## src/rtl/axi_lite_arbiter_2to1.sv

```systemverilog
// rtl/axi_lite_arbiter_2to1.sv - round-robin 2:1 AXI4-Lite arbiter, one transaction outstanding
module axi_lite_arbiter_2to1 #(
    parameter int ADDR_WIDTH = 32,
    parameter int DATA_WIDTH = 32
) (
    input  logic                    s_axi_aclk,
    input  logic                    s_axi_aresetn,
    // upstream master port 0
    input  logic [ADDR_WIDTH-1:0]   s0_axi_awaddr,
    input  logic [2:0]              s0_axi_awprot,
    input  logic                    s0_axi_awvalid,
    output logic                    s0_axi_awready,
    input  logic [DATA_WIDTH-1:0]   s0_axi_wdata,
    input  logic [DATA_WIDTH/8-1:0] s0_axi_wstrb,
    input  logic                    s0_axi_wvalid,
    output logic                    s0_axi_wready,
    output logic [1:0]              s0_axi_bresp,
    output logic                    s0_axi_bvalid,
    input  logic                    s0_axi_bready,
    input  logic [ADDR_WIDTH-1:0]   s0_axi_araddr,
    input  logic [2:0]              s0_axi_arprot,
    input  logic                    s0_axi_arvalid,
    output logic                    s0_axi_arready,
    output logic [DATA_WIDTH-1:0]   s0_axi_rdata,
    output logic [1:0]              s0_axi_rresp,
    output logic                    s0_axi_rvalid,
    input  logic                    s0_axi_rready,
    // upstream master port 1
    input  logic [ADDR_WIDTH-1:0]   s1_axi_awaddr,
    input  logic [2:0]              s1_axi_awprot,
    input  logic                    s1_axi_awvalid,
    output logic                    s1_axi_awready,
    input  logic [DATA_WIDTH-1:0]   s1_axi_wdata,
    input  logic [DATA_WIDTH/8-1:0] s1_axi_wstrb,
    input  logic                    s1_axi_wvalid,
    output logic                    s1_axi_wready,
    output logic [1:0]              s1_axi_bresp,
    output logic                    s1_axi_bvalid,
    input  logic                    s1_axi_bready,
    input  logic [ADDR_WIDTH-1:0]   s1_axi_araddr,
    input  logic [2:0]              s1_axi_arprot,
    input  logic                    s1_axi_arvalid,
    output logic                    s1_axi_arready,
    output logic [DATA_WIDTH-1:0]   s1_axi_rdata,
    output logic [1:0]              s1_axi_rresp,
    output logic                    s1_axi_rvalid,
    input  logic                    s1_axi_rready,
    // downstream slave port
    output logic [ADDR_WIDTH-1:0]   m_axi_awaddr,
    output logic [2:0]              m_axi_awprot,
    output logic                    m_axi_awvalid,
    input  logic                    m_axi_awready,
    output logic [DATA_WIDTH-1:0]   m_axi_wdata,
    output logic [DATA_WIDTH/8-1:0] m_axi_wstrb,
    output logic                    m_axi_wvalid,
    input  logic                    m_axi_wready,
    input  logic [1:0]              m_axi_bresp,
    input  logic                    m_axi_bvalid,
    output logic                    m_axi_bready,
    output logic [ADDR_WIDTH-1:0]   m_axi_araddr,
    output logic [2:0]              m_axi_arprot,
    output logic                    m_axi_arvalid,
    input  logic                    m_axi_arready,
    input  logic [DATA_WIDTH-1:0]   m_axi_rdata,
    input  logic [1:0]              m_axi_rresp,
    input  logic                    m_axi_rvalid,
    output logic                    m_axi_rready,
    // status
    output logic [1:0]              grant,
    output logic                    busy
);

    typedef enum logic [2:0] {
        IDLE    = 3'd0,
        WR_ADDR = 3'd1,
        WR_RESP = 3'd2,
        RD_ADDR = 3'd3,
        RD_DATA = 3'd4
    } state_t;

    state_t state, state_nxt;
    logic   owner, owner_nxt;       // index of the granted port while not IDLE
    logic   rr_ptr, rr_ptr_nxt;     // port preferred on the next simultaneous request
    logic   aw_done, aw_done_nxt;
    logic   w_done, w_done_nxt;

    logic   own0, own1;
    logic   sel1;
    logic   sel_awvalid, sel_wvalid, sel_bready, sel_arvalid, sel_rready;
    logic   aw_hs, w_hs, b_hs, ar_hs, r_hs;
    logic   req0, req1, pick;

    // Ownership decode; payload mux falls back to port 0 while idle.
    always_comb begin
        busy  = (state != IDLE);
        own0  = busy & ~owner;
        own1  = busy & owner;
        sel1  = own1;
        grant = {own1, own0};
    end

    // Select the granted port's handshake inputs and forward its payload downstream.
    always_comb begin
        sel_awvalid  = sel1 ? s1_axi_awvalid : s0_axi_awvalid;
        sel_wvalid   = sel1 ? s1_axi_wvalid  : s0_axi_wvalid;
        sel_bready   = sel1 ? s1_axi_bready  : s0_axi_bready;
        sel_arvalid  = sel1 ? s1_axi_arvalid : s0_axi_arvalid;
        sel_rready   = sel1 ? s1_axi_rready  : s0_axi_rready;
        m_axi_awaddr = sel1 ? s1_axi_awaddr  : s0_axi_awaddr;
        m_axi_awprot = sel1 ? s1_axi_awprot  : s0_axi_awprot;
        m_axi_wdata  = sel1 ? s1_axi_wdata   : s0_axi_wdata;
        m_axi_wstrb  = sel1 ? s1_axi_wstrb   : s0_axi_wstrb;
        m_axi_araddr = sel1 ? s1_axi_araddr  : s0_axi_araddr;
        m_axi_arprot = sel1 ? s1_axi_arprot  : s0_axi_arprot;
    end

    // Downstream valid/ready: only in the matching phase, and AW/W masked once accepted.
    always_comb begin
        m_axi_awvalid = (state == WR_ADDR) & sel_awvalid & ~aw_done;
        m_axi_wvalid  = (state == WR_ADDR) & sel_wvalid  & ~w_done;
        m_axi_bready  = (state == WR_RESP) & sel_bready;
        m_axi_arvalid = (state == RD_ADDR) & sel_arvalid;
        m_axi_rready  = (state == RD_DATA) & sel_rready;
        aw_hs         = m_axi_awvalid & m_axi_awready;
        w_hs          = m_axi_wvalid  & m_axi_wready;
        b_hs          = m_axi_bvalid  & m_axi_bready;
        ar_hs         = m_axi_arvalid & m_axi_arready;
        r_hs          = m_axi_rvalid  & m_axi_rready;
    end

    // Route downstream readies and responses back to the granted port only.
    always_comb begin
        s0_axi_awready = own0 & (state == WR_ADDR) & ~aw_done & m_axi_awready;
        s0_axi_wready  = own0 & (state == WR_ADDR) & ~w_done  & m_axi_wready;
        s0_axi_bvalid  = own0 & (state == WR_RESP) & m_axi_bvalid;
        s0_axi_bresp   = (own0 && state == WR_RESP) ? m_axi_bresp : 2'b00;
        s0_axi_arready = own0 & (state == RD_ADDR) & m_axi_arready;
        s0_axi_rvalid  = own0 & (state == RD_DATA) & m_axi_rvalid;
        s0_axi_rdata   = (own0 && state == RD_DATA) ? m_axi_rdata : '0;
        s0_axi_rresp   = (own0 && state == RD_DATA) ? m_axi_rresp : 2'b00;

        s1_axi_awready = own1 & (state == WR_ADDR) & ~aw_done & m_axi_awready;
        s1_axi_wready  = own1 & (state == WR_ADDR) & ~w_done  & m_axi_wready;
        s1_axi_bvalid  = own1 & (state == WR_RESP) & m_axi_bvalid;
        s1_axi_bresp   = (own1 && state == WR_RESP) ? m_axi_bresp : 2'b00;
        s1_axi_arready = own1 & (state == RD_ADDR) & m_axi_arready;
        s1_axi_rvalid  = own1 & (state == RD_DATA) & m_axi_rvalid;
        s1_axi_rdata   = (own1 && state == RD_DATA) ? m_axi_rdata : '0;
        s1_axi_rresp   = (own1 && state == RD_DATA) ? m_axi_rresp : 2'b00;
    end

    // Next-state logic: arbitrate in IDLE, track AW/W completion, release on response.
    always_comb begin
        state_nxt   = state;
        owner_nxt   = owner;
        rr_ptr_nxt  = rr_ptr;
        aw_done_nxt = aw_done;
        w_done_nxt  = w_done;
        req0        = s0_axi_awvalid | s0_axi_arvalid;
        req1        = s1_axi_awvalid | s1_axi_arvalid;
        pick        = (req0 & req1) ? rr_ptr : req1;

        case (state)
            IDLE: begin
                if (req0 | req1) begin
                    owner_nxt = pick;
                    // A port offering both a write and a read has its write served first.
                    if (pick ? s1_axi_awvalid : s0_axi_awvalid) begin
                        state_nxt = WR_ADDR;
                    end else begin
                        state_nxt = RD_ADDR;
                    end
                end
            end
            WR_ADDR: begin
                if ((aw_done | aw_hs) & (w_done | w_hs)) begin
                    state_nxt   = WR_RESP;
                    aw_done_nxt = 1'b0;
                    w_done_nxt  = 1'b0;
                end else begin
                    aw_done_nxt = aw_done | aw_hs;
                    w_done_nxt  = w_done | w_hs;
                end
            end
            WR_RESP: begin
                if (b_hs) begin
                    state_nxt  = IDLE;
                    rr_ptr_nxt = ~owner;
                end
            end
            RD_ADDR: begin
                if (ar_hs) begin
                    state_nxt = RD_DATA;
                end
            end
            RD_DATA: begin
                if (r_hs) begin
                    state_nxt  = IDLE;
                    rr_ptr_nxt = ~owner;
                end
            end
            default: begin
                state_nxt   = IDLE;
                aw_done_nxt = 1'b0;
                w_done_nxt  = 1'b0;
            end
        endcase
    end

    // State register; reset abandons any transaction in flight.
    always_ff @(posedge s_axi_aclk or negedge s_axi_aresetn) begin
        if (!s_axi_aresetn) begin
            state   <= IDLE;
            owner   <= 1'b0;
            rr_ptr  <= 1'b0;
            aw_done <= 1'b0;
            w_done  <= 1'b0;
        end else begin
            state   <= state_nxt;
            owner   <= owner_nxt;
            rr_ptr  <= rr_ptr_nxt;
            aw_done <= aw_done_nxt;
            w_done  <= w_done_nxt;
        end
    end

endmodule

```

## config.mk

```make
export PLATFORM = asap7
export DESIGN_NAME = axi_lite_arbiter_2to1
export DESIGN_NICKNAME = d
export VERILOG_FILES = /design/src/rtl/axi_lite_arbiter_2to1.sv
export SDC_FILE = /design/constraint.sdc
export NUM_CORES = 1
export LEC_CHECK = 0
export ABC_AREA = 1
export BUFFER_PORTS_ARGS = -buffer_cell BUFx2_ASAP7_75t_R
export CAP_MARGIN = 10
export CORE_AREA = 1 1 14.6 14.8
export CORNER = TC
export CTS_BUF_LIST = BUFx4_ASAP7_75t_R BUFx8_ASAP7_75t_R
export DETAILED_ROUTE_END_ITERATION = 10
export DIE_AREA = 0 0 15.6 15.8
export HOLD_SLACK_MARGIN = 8.0
export MAX_ROUTING_LAYER = M5
export PLACE_DENSITY_LB_ADDON = 0.2
export SLEW_MARGIN = 5
export SYNTH_ARGS = -nofsm -noshare
export SYNTH_HDL_FRONTEND = slang
export SYNTH_SLANG_ARGS = --single-unit
```

## constraint.sdc

```tcl
# times in ps, capacitances in fF
create_clock -name s_axi_aclk -period 880 [get_ports s_axi_aclk]
set_input_delay 88 -clock s_axi_aclk [delete_from_list [all_inputs] [get_ports s_axi_aclk]]
set_output_delay 88 -clock s_axi_aclk [all_outputs]
set_load 2 [all_outputs]
```

# ---- Word level (Yosys, flattened, before mapping)
# Cells that the tools add are included.
# Widths: inputs -> output; s select.
dict set report totals {
  regBits 7
  inputBits 265
  wordCells 104
}
dict set report classes {
  eq_ne 9
  mux 33
  n_bitwise 46
  n_reduce_logical 11
}
# cell count
set ops {}
lappend ops {{$mux 32} 5}
lappend ops {{$and 1x1->1} 38}
lappend ops {{$mux 3} 7}
lappend ops {{$pmux 3 s5} 1}
lappend ops {{$mux 1} 11}
lappend ops {{$mux 2} 5}
lappend ops {{$ne 2x2->1 const B} 4}
lappend ops {{$eq 3x2->1 const B} 2}
lappend ops {{$pmux 1 s2} 3}
lappend ops {{$or 1x1->1} 5}
lappend ops {{$reduce_and 5->1} 1}
lappend ops {{$logic_and 1x1->1} 4}
lappend ops {{$mux 4} 1}
lappend ops {{$reduce_or 4->1} 1}
lappend ops {{$eq 3x1->1 const B} 1}
lappend ops {{$eq 3x3->1 const B} 1}
lappend ops {{$logic_not 3->1} 1}
lappend ops {{$not 1->1} 3}
lappend ops {{$reduce_and 3->1} 1}
lappend ops {{$reduce_bool 3->1} 1}
lappend ops {{$ne 2x1->1 const B} 1}
lappend ops {{$reduce_and 2->1} 1}
lappend ops {{$reduce_bool 2->1} 1}

# ---- Longest topological paths before layout
dict set report depth {
  word_depth 10
  ltp_mapped 10
  depth_no_buf 9
}

# ---- Least setup slack after synthesis
# No wires, ideal clock.
dict set report synth_path {
  kind {reg-to-output}
  start {register state[0]}
  end {output m_axi_araddr[0]}
  arrival_time_ps 265.6
  t_required_ps 792.0
  path_slack_ps 526.4
  path_stages_with_launch 7
  cell_sequence {DFFASRHQNx1 > NAND2x2 > OAI21x1 > BUFx2 > BUFx2 > AND2x2 > AO21x1}
}
dict set report synth_between {
  elab_chain_len 3
}
# element line_no
set synth_lines {}
lappend synth_lines {{start: declaration} 81} ;# state_t state, state_nxt;
lappend synth_lines {{start signal: assignment} 219} ;# state <= state_nxt;
lappend synth_lines {{$reduce_bool 3->1} 95} ;# busy = (state != IDLE);
lappend synth_lines {{$and 1x1->1} 97} ;# own1 = busy & owner;
lappend synth_lines {{$mux 32} 113} ;# m_axi_araddr = sel1 ? s1_axi_araddr : s0_axi_araddr;
lappend synth_lines {{end: declaration} 60} ;# output logic [ADDR_WIDTH-1:0] m_axi_araddr,
# No other way between the ends.

# ---- Worst setup path after layout
dict set report layout_path {
  start {register owner}
  end {output m_axi_arvalid}
}
dict set report layout_between {
  elab_chain_len 3
}
# element line_no
set layout_lines {}
lappend layout_lines {{start: declaration} 82} ;# logic owner, owner_nxt;
lappend layout_lines {{start signal: assignment} 220} ;# owner <= owner_nxt;
lappend layout_lines {{$and 1x1->1} 97}
lappend layout_lines {{$mux 1} 107} ;# sel_arvalid = sel1 ? s1_axi_arvalid : s0_axi_arvalid;
lappend layout_lines {{$and 1x1->1} 122} ;# m_axi_arvalid = (state == RD_ADDR) & sel_arvalid;
lappend layout_lines {{end: declaration} 62} ;# output logic m_axi_arvalid,
# No other way between the ends.

==> flow_summary.toml <==
[synth]
synthTopCellsByArea = "AO21x1 (22%), AND2x2 (22%), NOR2x1 (18%)"
synthesis.area_sq_um = 42.91
syn_inst = 484
yosysSeqAreaShare = 0.06184
synth.distinct_cells = 25
yosysWarnings = 1
synth_seq_cells = 7
synth_area_per_cell_sq_um = 0.08865
yosys.area.top_type = "AO21x1"
synthDominantCellAreaShare = 0.2243

[routing]
firstDrtPassIters = 4
wl_m4_um = 475
wl_m2_um = 769
vias = 5993
route.final.wire_length_um = 2423
drt_iter0_markers = 141
drcViolationCount = 0
final_antenna_net_count = 0
routed_via_density = 5.875
wl_m3_um = 855
post_drt_wl_per_cell_um = 2.375

[clocking]
cts_resized = 0
root_buffer = "BUFx4"
clk_transition_reported_paths_ps = 15
cts_setup_buffers = 0
cts_tree = "done"
htreeDepth = 1
clockBufferDepth = 2
insertion_delay_ps = 47
cts_buffers = 3
cts_hold_repair.buffers = 0
clock-sinks = 7

[setup_path]
critPathLaunch = "owner$_DFFE_PN0P_"
cpPeakStageDelay_ps = 95
worstPathRequired_ps = 792
cp_cell_sequence = "INVx3, OAI21x1, BUFx6f, NAND2x1, INVx1, OA21x2, BUFx2"
timing.rr.end = "state[0]$_DFFE_PN0P_"
arrival_ps = 481
critPathLaunchType = "flop"
ff2ff_setup_slack_ps = 408
r2r_start = "owner$_DFFE_PN0P_"
reg2regPathDepth = 10
cp_max_fo = 115
crit_path_end = "m_axi_arvalid"
end_kind = "output pin"
crit_type = "flop to output pin"
crit_path_top_delay_cell = "DFFASRHQNx1"

[final_layout]
final_area_sq_um = 77.39
drive_above_1_share = 0.6315
mostFrequentLayoutCells = "BUFx2 (460), AO21x1 (110), AND2x2 (107)"
diodes = 0
multi_input_area_sq_um = 34.39
layout.nets = 1186
syn_to_final_growth_pct = 80.36
nFillCells = 1074
regArea_sq_um = 2.654
mostFrequentLayoutCell = "BUFx2"

[job]
drv_cap = 0

[placed_design]
gp_congestion = 0.6765
place_area_sq_um = 77.03
dp_hpwl_um = 2161
portBuffers = 460

[power]
p_comb_frac = 0.931
power_density_nw_per_um2 = 6067
ir_drop_mv = 2.479
leakagePower_nw = 68.34
p_switching_mw = 0.2390
internal_power_mw = 0.2305
power_frac_clock = 0.022
power_frac_seq = 0.047
power.share.switching = 0.5089

[timing]
slew_headroom = 0.1196
slew_violations = 0
finalHoldViolCount = 0
post-route-min-period_ps = 569.5
tns_ps = 0
finalCritPeriodShare = 0.6471
finalSetupViolations = 0
timing.fmax_ghz = 1.756
rsz0062_at_grt = "no"
skew_ps = 2.172
tightestPinTransition_ps = 281.7

[global_route]
grt_pass1_wl_um = 3393
grt_max_degree = 116
overflow = 0
grtUsageTotal = 0.1458
grt_pass1_vias = 5823

[floorplan]
die_area_sq_um = 246.5
core_sq_um = 183.0
start_util = 0.2345
pin_count = 461
die_w_um = 15.60
die_h_um = 15.80
rows = 50

[outcome]
status = "finished clean"

[min_path]
hold_class = "primary input to asynchronous set/reset pin"
-- how the worst min path moves through the flow --
| stage | to | slack [ps] |
|---|---|---|
| 3_3_place_gp | aw_done$_DFFE_PN0N_ | 72 |
| 6_report | rr_ptr$_DFFE_PN0P_ | 36 |
| 4_1_cts | rr_ptr$_DFFE_PN0P_ | 37 |
| 5_1_grt | rr_ptr$_DFFE_PN0P_ | 35 |
| 3_5_place_dp | aw_done$_DFFE_PN0N_ | 73 |
| 2_1_floorplan | aw_done$_DFFE_PN0N_ | 67 |
-- worst max-delay path: cells and delay by family (launching register included) --
kind | cells | cell delay, ps
AO/OA/AOI/OAI | 2 | 61
buffers and inverters | 4 | 137
AND/OR/NAND/NOR | 1 | 57
flip-flops | 1 | 95
-- stage by stage --
stage | util | std cells | setup slack [ps] | hold slack (ps) | power, mW
finish | 0.4229 | 1020 | 310.5 | 36.47 | 0.4696
global route | 0.4229 | 1020 | 321.0 | 35.32 | 0.4885
CTS | 0.4229 | 1020 | 343.5 | 36.71 | 0.4703
detailed placement | 0.4210 | 1016 | 396.8 | 72.68 | 0.4589
global placement | 0.4210 | 1016 | 401.4 | 72.36 | 0.4610
floorplan | - | 490 | 526.4 | 66.84 | 0.3344
-- per-layer routing --
| layer | vias up | share of wire | global-route usage |
|---|---|---|---|
| M2 | 2749 | 0.32 | 0.2145 |
| M3 | 588 | 0.35 | 0.1797 |
| M6 | 0 | 0 | - |
| M1 | 2389 | - | - |
| M7 | - | 0 | - |
| M5 | 0 | 0.13 | 0.07516 |
| M4 | 267 | 0.20 | 0.09350 |
-- power by group through the flow --
| stage | combinational [mW] | sequential, mW | clock [mW] |
|---|---|---|---|
| final | 0.437 | 0.0220 | 0.0104 |
| after global routing | 0.455 | 0.0225 | 0.0111 |
| after CTS | 0.438 | 0.0220 | 0.0105 |
| after detailed placement | 0.437 | 0.0221 | 0 |
| after global placement | 0.439 | 0.0221 | 0 |
| after floorplan | 0.317 | 0.0173 | 0 |
-- registers in the layout, summed over array words and instances (netlist names) --
signal,count
owner,1
aw_done,1
rr_ptr,1
state,3
w_done,1
-- cell families (layout without fill, tap and decap cells) --
logic type,after synthesis,in the layout,synth area share
DFF,7,7,0.06184
and+or+nand+nor,230,230,0.4805
other,1,7,0.001019
buffers and inverters,101,531,0.1356
AOI/OAI and AO/OA,145,145,0.3211
-- Yosys cell counts --
master,n
AO21x1,110
AND2x2,107
NOR2x1,86
INVx1,61
BUFx2,31
OAI21x1,15
AOI21x1,14
NAND2x1,14
AND3x1,11
DFFASRHQNx1,7
AND4x1,4
NAND3x1,4
BUFx3,3
BUFx4f,3
OA21x2,3
OAI22x1,2
AOI211x1,1
BUFx6f,1
INVx2,1
INVx3,1
NAND2x2,1
NOR3x1,1
OR3x1,1
OR4x1,1
TIEHIx1,1
-- area by class of cell --
class,instances,share of cell area
well taps,100,0.03768
clock inverters,1,0.0007536
tie cells,7,0.003956
repair buffers,464,0.4386
flip-flops and latches,7,0.03429
clock buffers,3,0.003956
inverters,63,0.03636
multi-input cells,375,0.4444
Power figures use the tool's default switching activity.
